[config.mk]
export PLATFORM = ihp-sg13g2
export DESIGN_NAME = screen_alert_sequencer
export DESIGN_NICKNAME = d
export VERILOG_FILES = /design/src/rtl/screen_alert_sequencer.sv
export SDC_FILE = /design/constraint.sdc
export NUM_CORES = 1
export LEC_CHECK = 0
export BUFFER_PORTS_ARGS = -buffer_cell sg13g2_buf_4
export CAP_MARGIN = 20
export CORE_ASPECT_RATIO = 0.8
export CORE_MARGIN = 30
export CORE_UTILIZATION = 25
export CTS_CLUSTER_DIAMETER = 30
export CTS_CLUSTER_SIZE = 5
export DETAILED_ROUTE_END_ITERATION = 8
export PLACE_DENSITY_LB_ADDON = 0.3
export SLEW_MARGIN = 5
export SYNTH_ARGS = -nofsm -noshare
export SYNTH_HDL_FRONTEND = slang
export SYNTH_SLANG_ARGS = --single-unit
[constraint.sdc]
create_clock -name clk -period 2.33 [get_ports clk]
set_input_delay 0.233 -clock clk [delete_from_list [all_inputs] [get_ports clk]]
set_output_delay 0.233 -clock clk [all_outputs]
set_load 0.005 [all_outputs]
[src/rtl/screen_alert_sequencer.sv]
// Fades a wrong-password alert image over the base screen, holds it, then fades back out.
// Optional HOLD blinking is compiled in with SCREEN_ALERT_BLINK_EN.
module screen_alert_sequencer #(
  parameter int FRAMES_PER_STEP = 2,
  parameter int HOLD_FRAMES     = 60,
  parameter int BLINK_FRAMES    = 8
) (
  input  logic        clk,
  input  logic        rst,
  input  logic        frame_begin,
  input  logic        trigger,
  input  logic [12:0] pix_ind,
  input  logic [15:0] base_color,
  input  logic [15:0] alert_color,
  output logic [15:0] oled_color,
  output logic        active,
  output logic        done
);

  // state    | meaning
  // IDLE     | level 0, oled_color follows base_color
  // FADE_IN  | level steps up every FRAMES_PER_STEP frames
  // HOLD     | full alert for HOLD_FRAMES frames
  // FADE_OUT | level steps down; retrigger returns to FADE_IN
  localparam logic [1:0] S_IDLE     = 2'd0;
  localparam logic [1:0] S_FADE_IN  = 2'd1;
  localparam logic [1:0] S_HOLD     = 2'd2;
  localparam logic [1:0] S_FADE_OUT = 2'd3;

  localparam logic [7:0] STEP_LAST = 8'(FRAMES_PER_STEP - 1);
  localparam logic [7:0] HOLD_LAST = 8'(HOLD_FRAMES - 1);

  logic [1:0]  state_q, state_d;
  logic [3:0]  level_q, level_d;
  logic [7:0]  step_cnt_q, step_cnt_d;
  logic [7:0]  hold_cnt_q, hold_cnt_d;
  logic [15:0] oled_color_q, oled_color_d;
  logic        done_q, done_d;
  logic [3:0]  eff_level;

  // Pixel index only addresses the upstream ROMs.
  logic unused_pix;
  assign unused_pix = ^pix_ind;

  function automatic logic [15:0] blend(input logic [15:0] b, input logic [15:0] a,
                                        input logic [3:0] l);
    logic [9:0] r, g, bl;
    logic [3:0] il;
    il = 4'd8 - l;
    r  = 10'(a[15:11]) * 10'(l) + 10'(b[15:11]) * 10'(il);
    g  = 10'(a[10:5])  * 10'(l) + 10'(b[10:5])  * 10'(il);
    bl = 10'(a[4:0])   * 10'(l) + 10'(b[4:0])   * 10'(il);
    return {r[7:3], g[8:3], bl[7:3]};
  endfunction

  always_comb begin
    state_d    = state_q;
    level_d    = level_q;
    step_cnt_d = step_cnt_q;
    hold_cnt_d = hold_cnt_q;
    done_d     = 1'b0;
    case (state_q)
      S_IDLE: begin
        level_d = 4'd0;
        if (trigger) begin
          state_d    = S_FADE_IN;
          step_cnt_d = 8'd0;
        end
      end
      S_FADE_IN: begin
        // Reachable at level 8 only via a retrigger before the first fade-out step.
        if (level_q == 4'd8) begin
          state_d    = S_HOLD;
          hold_cnt_d = 8'd0;
        end else if (frame_begin) begin
          if (step_cnt_q == STEP_LAST) begin
            step_cnt_d = 8'd0;
            level_d    = level_q + 4'd1;
            if (level_q == 4'd7) begin
              state_d    = S_HOLD;
              hold_cnt_d = 8'd0;
            end
          end else begin
            step_cnt_d = step_cnt_q + 8'd1;
          end
        end
      end
      S_HOLD: begin
        level_d = 4'd8;
        if (trigger) begin
          hold_cnt_d = 8'd0;
        end else if (frame_begin) begin
          if (hold_cnt_q == HOLD_LAST) begin
            state_d    = S_FADE_OUT;
            step_cnt_d = 8'd0;
          end else begin
            hold_cnt_d = hold_cnt_q + 8'd1;
          end
        end
      end
      S_FADE_OUT: begin
        if (trigger) begin
          state_d    = S_FADE_IN;
          step_cnt_d = 8'd0;
        end else if (frame_begin) begin
          if (step_cnt_q == STEP_LAST) begin
            step_cnt_d = 8'd0;
            level_d    = level_q - 4'd1;
            if (level_q == 4'd1) begin
              state_d = S_IDLE;
              done_d  = 1'b1;
            end
          end else begin
            step_cnt_d = step_cnt_q + 8'd1;
          end
        end
      end
      default: begin
        state_d = S_IDLE;
        level_d = 4'd0;
      end
    endcase
  end

`ifdef SCREEN_ALERT_BLINK_EN
  localparam logic [7:0] BLINK_LAST = 8'(BLINK_FRAMES - 1);
  logic [7:0] blink_cnt_q, blink_cnt_d;
  logic       phase_q, phase_d;

  always_comb begin
    blink_cnt_d = blink_cnt_q;
    phase_d     = phase_q;
    if ((state_d == S_HOLD && state_q != S_HOLD) || (state_q == S_HOLD && trigger)) begin
      blink_cnt_d = 8'd0;
      phase_d     = 1'b0;
    end else if (state_q == S_HOLD && frame_begin) begin
      if (blink_cnt_q == BLINK_LAST) begin
        blink_cnt_d = 8'd0;
        phase_d     = ~phase_q;
      end else begin
        blink_cnt_d = blink_cnt_q + 8'd1;
      end
    end
  end

  always_ff @(posedge clk) begin
    if (rst) begin
      blink_cnt_q <= 8'd0;
      phase_q     <= 1'b0;
    end else begin
      blink_cnt_q <= blink_cnt_d;
      phase_q     <= phase_d;
    end
  end

  assign eff_level = (state_q == S_HOLD && phase_q) ? 4'd0 : level_q;
`else
  localparam int UNUSED_BLINK_FRAMES = BLINK_FRAMES;
  assign eff_level = level_q;
`endif

  assign oled_color_d = blend(base_color, alert_color, eff_level);

  always_ff @(posedge clk) begin
    if (rst) begin
      state_q      <= S_IDLE;
      level_q      <= 4'd0;
      step_cnt_q   <= 8'd0;
      hold_cnt_q   <= 8'd0;
      oled_color_q <= 16'h0000;
      done_q       <= 1'b0;
    end else begin
      state_q      <= state_d;
      level_q      <= level_d;
      step_cnt_q   <= step_cnt_d;
      hold_cnt_q   <= hold_cnt_d;
      oled_color_q <= oled_color_d;
      done_q       <= done_d;
    end
  end

  assign oled_color = oled_color_q;
  assign active     = (state_q != S_IDLE);
  assign done       = done_q;

endmodule
=== After elaboration in Yosys (flattened, before gate mapping) ===
Index checks and enable logic that the tools add are counted.

* Register bits: 39
* Output and inout bits: 18
* Logic and storage cells: 95

* Multiply operators: 6
* Reduce and logical (&&, ||, !) cells: 8
* Equality and inequality tests: 26
* Bitwise gates (word level): 3
* Multiplexer cells: 38
* Add/subtract/negate cells: 8

{| class="wikitable"
|+ Operators by type and width
! operator !! count
|-
| 8-bit two-way mux || 15
|-
| 5-bit by 4-bit multiplier with 8-bit output || 4
|-
| 8-bit one-hot mux with 4 select lines || 1
|-
| 2-bit two-way mux || 12
|-
| 4-bit two-way mux || 6
|-
| 3-bit inequality test, second input constant || 8
|-
| 2-bit inequality test, second input constant || 10
|-
| 6-bit by 4-bit multiplier with 9-bit output || 2
|-
| 8-bit by 1-bit adder with 8-bit output, second input constant || 2
|-
| 8-bit adder || 2
|-
| 4-bit one-hot mux with 4 select lines || 1
|-
| 8-bit one-hot mux with 2 select lines || 1
|-
| 6-bit AND reduction || 2
|-
| 10-bit AND reduction || 1
|-
| 9-bit adder || 1
|-
| 8-bit by 1-bit == test with 1-bit output, second input constant || 1
|-
| 8-bit by 6-bit == test with 1-bit output, second input constant || 1
|-
| 2-bit one-hot mux with 4 select lines || 1
|-
| 5-bit AND reduction || 1
|-
| 5-bit OR reduction || 1
|-
| 4-bit by 1-bit adder with 4-bit output, second input constant || 1
|-
| 2-bit == test, second input constant || 2
|-
| 4-bit by 1-bit == test with 1-bit output, second input constant || 1
|-
| 4-bit by 3-bit == test with 1-bit output, second input constant || 1
|-
| 8 further kinds || 11
|}

=== Depth between registers and ports, before layout ===
Gate-level depths: netlist of run 1.

* Word-level depth: 6
* Gate-level depth with buffers: 18
* Mapped depth without buffers: 13

=== Least setup slack after synthesis of run 1 ===
No wires, ideal clock.

* Path kind: register to register
* From: register level_q[0], in the netlist eff_level[0]
* To: register oled_color_q[10], in the netlist oled_color[10]
* Path buffers: 3
* Data required time: 2.208 ns
* Cell stages (with the launch flop): 17
* Data arrival time: 2.357 ns
* Setup time: 0.122 ns
* Setup slack: -0.149 ns
* Path through: dfrbpq_1 -> buf_16 -> or4_1 -> buf_4 -> o21ai_1 -> buf_8 -> o21ai_1 -> a221oi_1 -> xnor2_1 -> mux2_1 -> nand4_1 -> xnor2_1 -> or2_1 -> a221oi_1 -> o21ai_1 -> a21oi_2 -> mux2_1

* Cells in the longest elaborated chain, start to end: 3
* Elaborated cells between the ends (all ways): 4

{| class="wikitable"
|+ RTL lines
! what !! line !! RTL
|-
| start, declared || 34 || <nowiki>logic [3:0] level_q, level_d;</nowiki>
|-
| start signal, assigned || 174 || <nowiki>level_q <= level_d;</nowiki>
|-
| 4-bit subtractor || 49 || <nowiki>il = 4'd8 - l;</nowiki>
|-
| 6-bit by 4-bit multiplier with 9-bit output || 51 || <nowiki>g = 10'(a[10:5]) * 10'(l) + 10'(b[10:5]) * 10'(il);</nowiki>
|-
| 9-bit adder * || 51 ||
|-
| end signal, assigned || 177 || <nowiki>oled_color_q <= oled_color_d;</nowiki>
|-
| end, declared || 37 || <nowiki>logic [15:0] oled_color_q, oled_color_d;</nowiki>
|}

Mark *: on every way between the ends. The rest lies on a longest branch, timed or not.
A chain may end at the register's enable or synchronous reset.

=== Worst setup path after layout of run 1 ===
* From: register level_q[1], in the netlist eff_level[1]
* To: register oled_color_q[10], in the netlist oled_color[10]

The elaborated chain is that of the path after synthesis.

==> metrics.md, run 1 <==
| Metric | Value |
|---|---|
| Max_cap viols | `0` |
| GRT Total Usage | `under 10%` |
| Syn-to-layout area delta | `29.7%` |
| Max VDD drop | `3050 µV` |
| Initial antenna violation count | `0` |
| Min cycle time layout | `2.48 ns` |
| Required @ worst endpoint | `2.40 ns` |
| Die Area | `between 0.08 and 0.09 mm²` |
| Final Hold Viols | `0` |
| Final cell count without fillers | `between 1500 and 2000` |
| H-tree depth | `3` |
| Final WS setup | `-0.145 ns` |
| Hold Buf Count CTS | `0` |
| Final Net Count | `1566` |
| # rows | `53` |
| Critical path's slowest cell | `a221oi_1` |
| CTS sink cnt | `39` |
| Metal3 global-route usage | `under 10%` |
| Final ANT Viol Nets | `0` |
| Unrepaired setup endpoints after global routing | `true` |
| Tot Pwr | `3.59 mW` |
| Synth Cell Area | `about 0.013 mm²` |
| Worst EP arrival | `between 2 and 3 ns` |
| First DRT Iteration DRCs | `about 410` |
| Post-synthesis compound-gate area fraction | `20.7%` |
| Worst R2R Start | `eff_level[1]$_SDFFE_PP0P_` |
| Synth warnings | `1` |
| Largest family of logic cells by synthesized area | `simple AND/OR/NAND/NOR gates` |
| Num CTS Buffers | `9` |
| Share of cells above drive strength 1 | `10.9%` |
| HP Class | `input pin to flop` |
| I/O pin count | `67` |
| Setup tns final | `-0.774 ns` |
| Mean Syn Cell Area | `11.1 µm²` |
| Post-Synthesis Cells | `1137` |
| Core ar. | `about 0.050 mm²` |
| CP endpoint kind | `flop` |
| Hold Crit Start | `rst` |
| Starting Density | `between 20% and 30%` |
| TritonCTS clock tree | `done` |
| Final GP Congestion | `0.480` |
| Largest stage delay, worst path | `roughly 0.22 ns` |
| Post-synthesis xor/xnor area fraction | `18.2%` |
| Hpwl dp | `26.6 mm` |
| Reg2Reg Setup Slack | `-0.15 ns` |
| Gr busiest metal | `Metal2` |
| Die Span Y | `261 µm` |
| ANT cells | `0` |
| Die width | `311 µm` |
| Biggest fanout along the worst timing path | `7` |
| Vias per inst | `5.52` |
| First-pass GRT wire length | `51.5 mm` |
| Clock Pin Slew Worst Setup and Hold Paths | `0.03 ns` |
| Pin count of the biggest net entering global routing | `9` |
| Simple-Gate Fraction of Synth Area | `36.3%` |
| Worst-path cell chain | `buf_8 -> or3_1 -> buf_2 -> xnor2_1 -> nand2_1 -> nand3_1 -> buf_2 -> a221oi_1 -> nor4_2 -> xor2_1 -> buf_1 -> buf_1 -> buf_1 -> buf_1 -> o21ai_1 -> and2_1 -> nand2_1 -> a21oi_2 -> mux2_1` |
| GR Layer Usage Metal2 | `11.9%` |
| Clock Latency Late Sink | `0.18 ns` |
| Startpoint class of the critical path | `flop` |
| Mux cell area share after synthesis | `1.58%` |
| Global routing usage on Metal4 | `0.00521%` |
| Failing checks | `negative setup slack` |
| Max-slew violation count | `0` |
| Clock skew | `roughly 0.0042 ns` |
| DP Worst Slack | `-0.273 ns` |
| Reg2reg end | `oled_color[10]$_SDFF_PP0_` |
| Final setup violation count | `9` |
| Dpl cells | `1461` |
| Final period util | `106%` |
| Hold Path Stages | `2` |
| I/O Buffers | `53` |
| Relative slew slack | `86.1%` |
| Status | `finished, violations left` |
| Yosys cell types | `33` |
| Worst-Margin Slew | `0.348 ns` |
| Routed WL | `32.7 mm` |
| Root Driver | `buf_8` |
| Critical path class | `flop to flop` |
| Grt total ovfl | `0` |
| CP most frequent cell | `buf_1` |
| Max-fanout violation count | `0` |
| Hold Path End | `oled_color[11]$_SDFF_PP0_` |
| Wire per inst | `21.5 µm` |
| Register area share after synthesis | `15.1%` |
| DR vias | `8398` |
| CTS max path bufs | `2` |
| Worst Reg2Reg Path Length in Cells | `19` |
| FMAX | `404 MHz` |
| DR pass1 iterations | `4` |
| Lkg Pwr | `about 2200 nW` |
| PD cells | `219 mW/mm²` |
| Fillers | `3526` |
| N_taps | `0` |
| Yosys reg bits | `39` |
| DRC | `0` |
| Crit path launch | `eff_level[1]$_SDFFE_PP0P_` |
| Vias in the first global route | `~8500` |
## power by group
group	switching (mW)	internal [mW]	total, mW
clock network	0.224	0.314	0.540
registers	0.0362	1.06	1.09
logic	1.00	0.955	1.96
## synthesized netlist by cell type
master / instances / area share, %
a21o_1: 19 / 1.9
a21oi_1: 77 / 5.5
a21oi_2: 1 / 0.11
a221oi_1: 26 / 3.0
a22oi_1: 35 / 3.0
and2_1: 38 / 2.7
and3_1: 10 / 1.0
and4_1: 4 / 0.46
buf_1: 77 / 4.4
buf_16: 1 / 0.36
buf_2: 13 / 0.93
buf_4: 5 / 0.57
buf_8: 2 / 0.37
dfrbpq_1: 39 / 15
inv_1: 34 / 1.5
mux2_1: 11 / 1.6
nand2_1: 169 / 9.7
nand2_2: 1 / 0.086
nand2b_1: 29 / 2.1
nand3_1: 45 / 3.2
nand3b_1: 15 / 1.5
nand4_1: 21 / 1.8
nor2_1: 113 / 6.5
nor2b_1: 28 / 2.0
nor3_1: 19 / 1.4
nor4_1: 6 / 0.52
o21ai_1: 99 / 7.1
or2_1: 32 / 2.3
or3_1: 3 / 0.30
or4_1: 6 / 0.69
tiehi: 1 / 0.057
xnor2_1: 102 / 12
xor2_1: 56 / 6.4
## kinds of logic (layout without fill, tap and decap cells)
logic type,count (synthesis),in the layout
xor+xnor,158,158
compound gates,257,257
simple gates,539,539
other cells,1,39
buf+inv,132,479
flops,39,39
mux,11,11
## repair_timing
item / in CTS / in global routing
hold endpoints to repair: 0 / 0
gates resized for setup: 32 / 44
pin swaps: 40 / 35
setup buffers: 31 / 17
setup endpoints to repair: 10 / 13
## critical path, delay by kind of cell, from the launching register on
family / cells / cell delay, ns
DFF: 1 / 0.21
xor gates and xnor gates: 2 / 0.25
buffers and inverters: 7 / 0.66
AOI/OAI and AO/OA: 3 / 0.34
muxes: 1 / 0.16
and+or+nand+nor: 6 / 0.74
## worst max-delay path by stage
stage / endpoint / slack (ns) / depth (start not counted)
2_1_floorplan: oled_color[10]$_SDFF_PP0_ / -0.10 / 16
3_5_place_dp: oled_color[4]$_SDFF_PP0_ / -0.27 / 17
6_report: oled_color[10]$_SDFF_PP0_ / -0.15 / 19
4_1_cts: oled_color[9]$_SDFF_PP0_ / -0.11 / 17
3_3_place_gp: oled_color[4]$_SDFF_PP0_ / -0.20 / 17
5_1_grt: oled_color[9]$_SDFF_PP0_ / -0.37 / 17
## per-layer routing
metal	vias to the layer above	routed length, µm
Metal1	4602	-
Metal2	3671	16800
Metal3	125	15300
Metal4	0	650
Metal5	-	0
## state kept, by name, summed over array words and instances, names as in the netlist
register and count:
done 1, eff_level 4, hold_cnt_q 8, oled_color 16, state_q 2, step_cnt_q 8
## area by class of cell
class	instances	area [µm²]	share of cell area, %
clock inverter	1	5.44	0.0332
inverter	34	185	1.13
timing repair buffer	429	3950	24.1
sequential	39	1920	11.7
tie	39	283	1.73
clock buffer	15	256	1.56
multi-input combinational	965	9780	59.7
## layout by cell type (no fill, tap or decap), drive strengths merged
cell type / synthesis / final
nand2: 170 / 170
nand4: 21 / 21
o21ai: 99 / 99
tiehi: 1 / 39
nor2: 113 / 113
and2: 38 / 38
nand2b: 29 / 29
or3: 3 / 3
and4: 4 / 4
a21oi: 78 / 78
xor2: 56 / 56
mux2: 11 / 11
a221oi: 26 / 26
nand3b: 15 / 15
or2: 32 / 32
nor2b: 28 / 28
or4: 6 / 6
dfrbpq: 39 / 39
nor4: 6 / 6
inv: 34 / 35
nand3: 45 / 45
a22oi: 35 / 35
a21o: 19 / 19
and3: 10 / 10
xnor2: 102 / 102
buf: 98 / 444
nor3: 19 / 19
## metrics by stage
| stage | hold WS (ns) | cell area, µm² | utilization, % |
|---|---|---|---|
| global route | 0.212 | 16400 | 32.6 |
| finish | 0.224 | 16400 | 32.6 |
| detailed placement | 0.321 | 15400 | 30.6 |
| floorplan | 0.305 | 12900 | - |
| global placement | 0.320 | 15400 | 30.6 |
| CTS | 0.210 | 16000 | 31.8 |
(Power assumes the default switching activity.)
==> run 2, diff against run 1 <==
- CORE_UTILIZATION: 25 -> 40
==> metrics.md, run 2 (synthesized netlist as in run 1, its figures left out) <==
| Metric | Value |
|---|---|
| Max-fanout violation count | `0 (unchanged)` |
| Required @ worst endpoint | `2.39 ns (about the same)` |
| Final ANT Viol Nets | `0 (unchanged)` |
| Critical path's slowest cell | `a221oi_1` |
| Min Hold Slack | `0.220 ns (-0.00406 ns)` |
| Final WS setup | `-0.148 ns (-0.00320 ns)` |
| CP endpoint kind | `flop` |
| Worst R2R Start | `eff_level[2]$_SDFFE_PP0P_` |
| Routed WL | `30.6 mm (-6.5%)` |
| Status | `finished, violations left` |
| GRT Total Usage | `6.94% (+1.8 points)` |
| Die Area | `0.0566 mm² (-30%)` |
| Initial antenna violation count | `0 (unchanged)` |
| Relative slew slack | `86.7% (+0.57 points)` |
| Final period util | `106% (+0.14 points)` |
| HP Class | `input pin to flop` |
| Die width | `259 µm (-17%)` |
| ANT cells | `0 (unchanged)` |
| Fillers | `1924 (-45%)` |
| H-tree depth | `3 (unchanged)` |
| Commonest cells after routing, fill and taps aside | `buf_1 (312), nand2_1 (162), nor2_1 (108)` |
| Hold Buf Count CTS | `0 (unchanged)` |
| Clock Latency Late Sink | `0.18 ns (about the same)` |
| Root Driver | `buf_8` |
| Worst-path cell chain | `buf_8 -> buf_2 -> nand3b_1 -> o21ai_1 -> o21ai_1 -> a221oi_1 -> xnor2_1 -> xor2_1 -> xnor2_1 -> xnor2_1 -> or2_1 -> a221oi_1 -> o21ai_1 -> a21oi_2 -> mux2_1` |
| FMAX | `403 MHz (-0.13%)` |
| Starting Density | `41.1% (+16 points)` |
| Most common cell after layout, fill and taps aside | `buf_1` |
| # rows | `41 (-23%)` |
| Final Hold Viols | `0 (unchanged)` |
| Crit path launch | `eff_level[2]$_SDFFE_PP0P_` |
| Vias in the first global route | `8087 (-5.0%)` |
| Largest stage delay, worst path | `0.25 ns (+0.03 ns)` |
| Layout Utilization | `52.7% (+20 points)` |
| Hpwl dp | `24.8 mm (-6.6%)` |
| Max_cap viols | `0 (unchanged)` |
| N_taps | `0 (unchanged)` |
| Syn-to-layout area delta | `28.2%` |
| TritonCTS clock tree | `done` |
| Buf/Inv on CP | `2 (-5)` |
| Max-slew violation count | `0 (unchanged)` |
| Die Span Y | `219 µm (-16%)` |
| DR pass1 iterations | `4 (unchanged)` |
| Metal3 wire length | `14.4 mm (-5.7%)` |
| Failing checks | `negative setup slack` |
| Setup tns final | `-0.502 ns (+0.273 ns)` |
| CTS sink cnt | `39 (unchanged)` |
| Final Net Count | `1556 (-0.64%)` |
| Final setup violation count | `6 (-3)` |
| Worst EP arrival | `2.54 ns (about the same)` |
| Vias per inst | `5.63 (+2.1%)` |
| Min cycle time layout | `2.48 ns (+0.00320 ns)` |
| Clock Pin Slew Worst Setup and Hold Paths | `0.03 ns (about the same)` |
| Metal4 WL post-DR | `1.30 mm (+100%)` |
| CTS max path bufs | `2 (unchanged)` |
| Hold Crit Start | `rst` |
| Grt total ovfl | `0 (unchanged)` |
| Dpl cells | `1451 (-0.68%)` |
| Clock skew | `0.00745 ns (+0.00321 ns)` |
| CP delay by family, top | `compound AO/OA/AOI/OAI gates` |
| Critical path class | `flop to flop` |
| WL Metal2 | `14.8 mm (-12%)` |
| I/O Buffers | `53 (unchanged)` |
| DRC | `0 (unchanged)` |
| Final cell count without fillers | `1512 (-0.66%)` |
| I/O pin count | `67 (unchanged)` |
| Lkg Pwr | `972 nW (-55%)` |
| Core ar. | `0.0307 mm² (-39%)` |
| DP Worst Slack | `-0.223 ns (+0.0499 ns)` |
| Wire per inst | `20.3 µm (-5.8%)` |
| Share of cells above drive strength 1 | `10.1% (-0.79 points)` |
| First-pass GRT wire length | `47.7 mm (-7.4%)` |
| Startpoint class of the critical path | `flop` |
| DR vias | `8516 (+1.4%)` |
| Final GP Congestion | `0.503 (+4.6%)` |
| First DRT Iteration DRCs | `457 (+10%)` |
| PD cells | `219 mW/mm² (-0.36%)` |
| Pin count of the biggest net entering global routing | `9 (unchanged)` |
| Worst-Margin Slew | `0.334 ns (-0.0144 ns)` |
| Biggest fanout along the worst timing path | `7 (unchanged)` |
| Unrepaired setup endpoints after global routing | `true` |
| Max VDD drop | `5700 µV (+87%)` |
| Max reg flops | `16 (unchanged)` |
| Num CTS Buffers | `9 (unchanged)` |
## run 2: repair_timing
| action | in CTS | in global routing |
|---|---|---|
| gates resized for setup | 28 | 44 |
| pin swaps | 44 | 65 |
| setup buffers | 25 | 29 |
| setup endpoints to repair | 9 | 14 |
## run 2: worst register-to-register path, stage by stage, from the launching register on
cell	delay, ns
dfrbpq_2	0.23
buf_8	0.09
buf_2	0.12
nand3b_1	0.13
o21ai_1	0.09
o21ai_1	0.09
a221oi_1	0.25
xnor2_1	0.21
xor2_1	0.17
xnor2_1	0.14
xnor2_1	0.11
or2_1	0.12
a221oi_1	0.21
o21ai_1	0.15
a21oi_2	0.10
mux2_1	0.16
## run 2: cell type report
type	instances	area [µm²]	area share [%]
inverters	34	187	1.15
clock buffers	15	256	1.58
multi-input cells	965	9810	60.6
tie cells	39	283	1.75
flip-flops and latches	39	1920	11.8
clock inverters	1	5.44	0.0336
repair buffers	419	3730	23.0
## run 2: power by group
part,internal [mW],switching (mW),total (mW)
logic,0.927,0.998,1.92
registers,1.06,0.0355,1.09
clock network,0.314,0.206,0.521
## run 2: metal layers
metal / track usage, % / part of all wire (%)
Metal2: 15.4 / 48
Metal3: 12.4 / 47
Metal4: 0.213 / 4.3
Metal5: 0 / 0.19
## run 2: stage by stage
| step | total power [mW] | instance area (µm²) |
|---|---|---|
| 5_1_grt | 3.80 | 16200 |
| 6_report | 3.54 | 16200 |
| 3_3_place_gp | 2.85 | 15300 |
| 2_1_floorplan | 2.29 | 12900 |
| 4_1_cts | 3.49 | 15800 |
| 3_5_place_dp | 2.88 | 15300 |
## run 2: path summary, 6_finish.rpt
kind / end / slack [ns] / depth (start not counted)
worst max-delay path: oled_color[10]$_SDFF_PP0_ / -0.15 / 15
worst min-delay path: oled_color[14]$_SDFF_PP0_ / 0.22 / 2
worst max register to register: oled_color[10]$_SDFF_PP0_ / -0.15 / 15
worst min register to register: hold_cnt_q[7]$_SDFFE_PP0P_ / 0.34 / 2
==> run 3, diff against run 2 <==
- clock period: 2.33 -> 2.5 ns (I/O delays scaled with it)
==> metrics.md, run 3 (synthesized netlist as in run 1, its figures left out) <==
| Metric | Value |
|---|---|
| Status | `finished, violations left` |
| Failing checks | `negative setup slack` |
| Clock Latency Late Sink | `0.18 ns (about the same)` |
| Max VDD drop | `4690 µV (-18%)` |
| Starting Density | `41.1% (unchanged)` |
| Die width | `259 µm (unchanged)` |
| Share of cells above drive strength 1 | `9.15% (-0.97 points)` |
| Hpwl dp | `24.2 mm (-2.5%)` |
| Core ar. | `0.0307 mm² (unchanged)` |
| I/O Buffers | `53 (unchanged)` |
| Metal4 WL post-DR | `1.01 mm (-23%)` |
| Biggest fanout along the worst timing path | `8 (+1)` |
| Metal3 wire length | `14.3 mm (-1.1%)` |
| DR top layer | `Metal5` |
| Multi-input logic area | `0.00975 mm² (-0.70%)` |
| I/O pin count | `67 (unchanged)` |
| Grt total ovfl | `0 (unchanged)` |
| Vias in the first global route | `7816 (-3.4%)` |
| HP Class | `input pin to flop` |
| Max-fanout violation count | `0 (unchanged)` |
| Clock Pin Slew Worst Setup and Hold Paths | `0.03 ns (about the same)` |
| Commonest cells after routing, fill and taps aside | `buf_1 (221), nand2_1 (167), nor2_1 (112)` |
| Fillers | `1972 (+2.5%)` |
| CP endpoint kind | `flop` |
| Worst EP arrival | `2.59 ns (+0.05 ns)` |
| Min cycle time layout | `2.53 ns (+0.0490 ns)` |
| Hold Buf Count CTS | `0 (unchanged)` |
| Die Area | `0.0566 mm² (unchanged)` |
| FMAX | `396 MHz (-1.9%)` |
| Final period util | `101% (-5.3 points)` |
| Max-slew violation count | `0 (unchanged)` |
| Most common cell after layout, fill and taps aside | `buf_1` |
| WL Metal2 | `14.4 mm (-3.3%)` |
| GRT Total Usage | `6.68% (-0.26 points)` |
| First DRT Iteration DRCs | `423 (-7.4%)` |
| Unrepaired setup endpoints after global routing | `true` |
| Final WS setup | `-0.0275 ns (+0.121 ns)` |
| Final Hold Viols | `0 (unchanged)` |
| Hold Crit Start | `rst` |
| Worst-Margin Slew | `0.352 ns (+0.0183 ns)` |
| N_taps | `0 (unchanged)` |
| Max reg flops | `16 (unchanged)` |
| PD cells | `206 mW/mm² (-5.9%)` |
| Min Hold Slack | `0.240 ns (+0.0199 ns)` |
| Required @ worst endpoint | `2.56 ns (+0.17 ns)` |
| Lkg Pwr | `1010 nW (+4.4%)` |
| ANT cells | `0 (unchanged)` |
| First-pass GRT wire length | `46.0 mm (-3.5%)` |
| Vias per inst | `5.74 (+1.9%)` |
| Syn-to-layout area delta | `21.3%` |
| Final GP Congestion | `0.498 (-0.99%)` |
| Routed WL | `29.7 mm (-3.2%)` |
| Wire per inst | `21.0 µm (+3.8%)` |
| DR vias | `8095 (-4.9%)` |
| Final Net Count | `1460 (-6.2%)` |
| Die Span Y | `219 µm (unchanged)` |
| Crit path launch | `eff_level[0]$_SDFFE_PP0P_` |
| # rows | `41 (unchanged)` |
| Final ANT Viol Nets | `0 (unchanged)` |
| Root Driver | `buf_8` |
| TritonCTS clock tree | `done` |
| Startpoint class of the critical path | `flop` |
| H-tree depth | `3 (unchanged)` |
| Critical path class | `flop to flop` |
| Num CTS Buffers | `9 (unchanged)` |
| Tot Pwr | `3.15 mW (-11%)` |
| Clock skew | `0.00493 ns (-0.00252 ns)` |
| Max_cap viols | `0 (unchanged)` |
| Initial antenna violation count | `0 (unchanged)` |
| CTS sink cnt | `39 (unchanged)` |
| Relative slew slack | `86.0% (-0.73 points)` |
| CTS max path bufs | `2 (unchanged)` |
| Worst R2R Start | `eff_level[0]$_SDFFE_PP0P_` |
| Reg area | `0.00192 mm² (about the same)` |
| Final setup violation count | `2 (-4)` |
| DRC | `0 (unchanged)` |
| Pin count of the biggest net entering global routing | `9 (unchanged)` |
| DR pass1 iterations | `5 (+1)` |
[run 3: cell count changes in the layout (fill, tap and decap cells not counted), sizes merged]
| cell | delta |
|---|---|
| buf | -102 |
[run 3: per-stage QoR]
stage               instances  TNS, ns  worst slack (ns)  cell area [µm²]  utilization, %
finish                   1410  -0.0453           -0.0275            15300            49.9
global route             1410   -0.750            -0.219            15300            49.9
CTS                      1391        0           0.00992            15000            48.8
detailed placement       1375   -0.161           -0.0607            14700            47.9
global placement         1375  -0.0805           -0.0711            14700            47.9
floorplan                1175        0            0.0214            12900               -
[run 3: final timing paths]
kind / end / slack (ns) / cells past startpoint
min reg2reg: step_cnt_q[7]$_SDFFE_PP0P_ / 0.33 / 2
max reg2reg: oled_color[10]$_SDFF_PP0_ / -0.03 / 15
max: oled_color[10]$_SDFF_PP0_ / -0.03 / 15
min: oled_color[14]$_SDFF_PP0_ / 0.24 / 2
[run 3: critical path, cell delays in order, from the launching register on]
cell and delay [ns]:
dfrbpq_2 0.23, buf_1 0.10, buf_1 0.14, buf_2 0.16, nand2_1 0.14, xnor2_1 0.17, xnor2_1 0.13, xnor2_1 0.15
xor2_1 0.15, xnor2_1 0.18, xnor2_1 0.14, or2_1 0.12, a221oi_1 0.20, o21ai_1 0.15, a21oi_2 0.10, mux2_1 0.16
[run 3: repair_timing]
item                                    4_1_cts  5_1_grt
endpoints found under the setup margin        6       10
cloned                                        0        0
pin swaps                                    14       48
setup buffers                                 6       21
gates resized for setup                      14       44
[run 3: layout make-up]
class	count	share of cell area [%]
clock buffers	9	1.39
multi-input cells	965	63.6
flip-flops and latches	39	12.5
repair buffers	323	19.4
clock inverters	1	0.0355
inverters	34	1.23
tie cells	39	1.85
[run 3: routing by layer]
metal,up-vias,GRT usage [%]
Metal1,4375,-
Metal2,3510,14.9
Metal3,206,12.1
Metal4,4,0
Metal5,-,0
[run 3: power breakdown]
group          total (mW)  switching [mW]  internal (mW)
clock network       0.450           0.184          0.265
logic                1.68           0.885          0.795
registers            1.02          0.0353          0.987
total                3.15            1.10           2.05
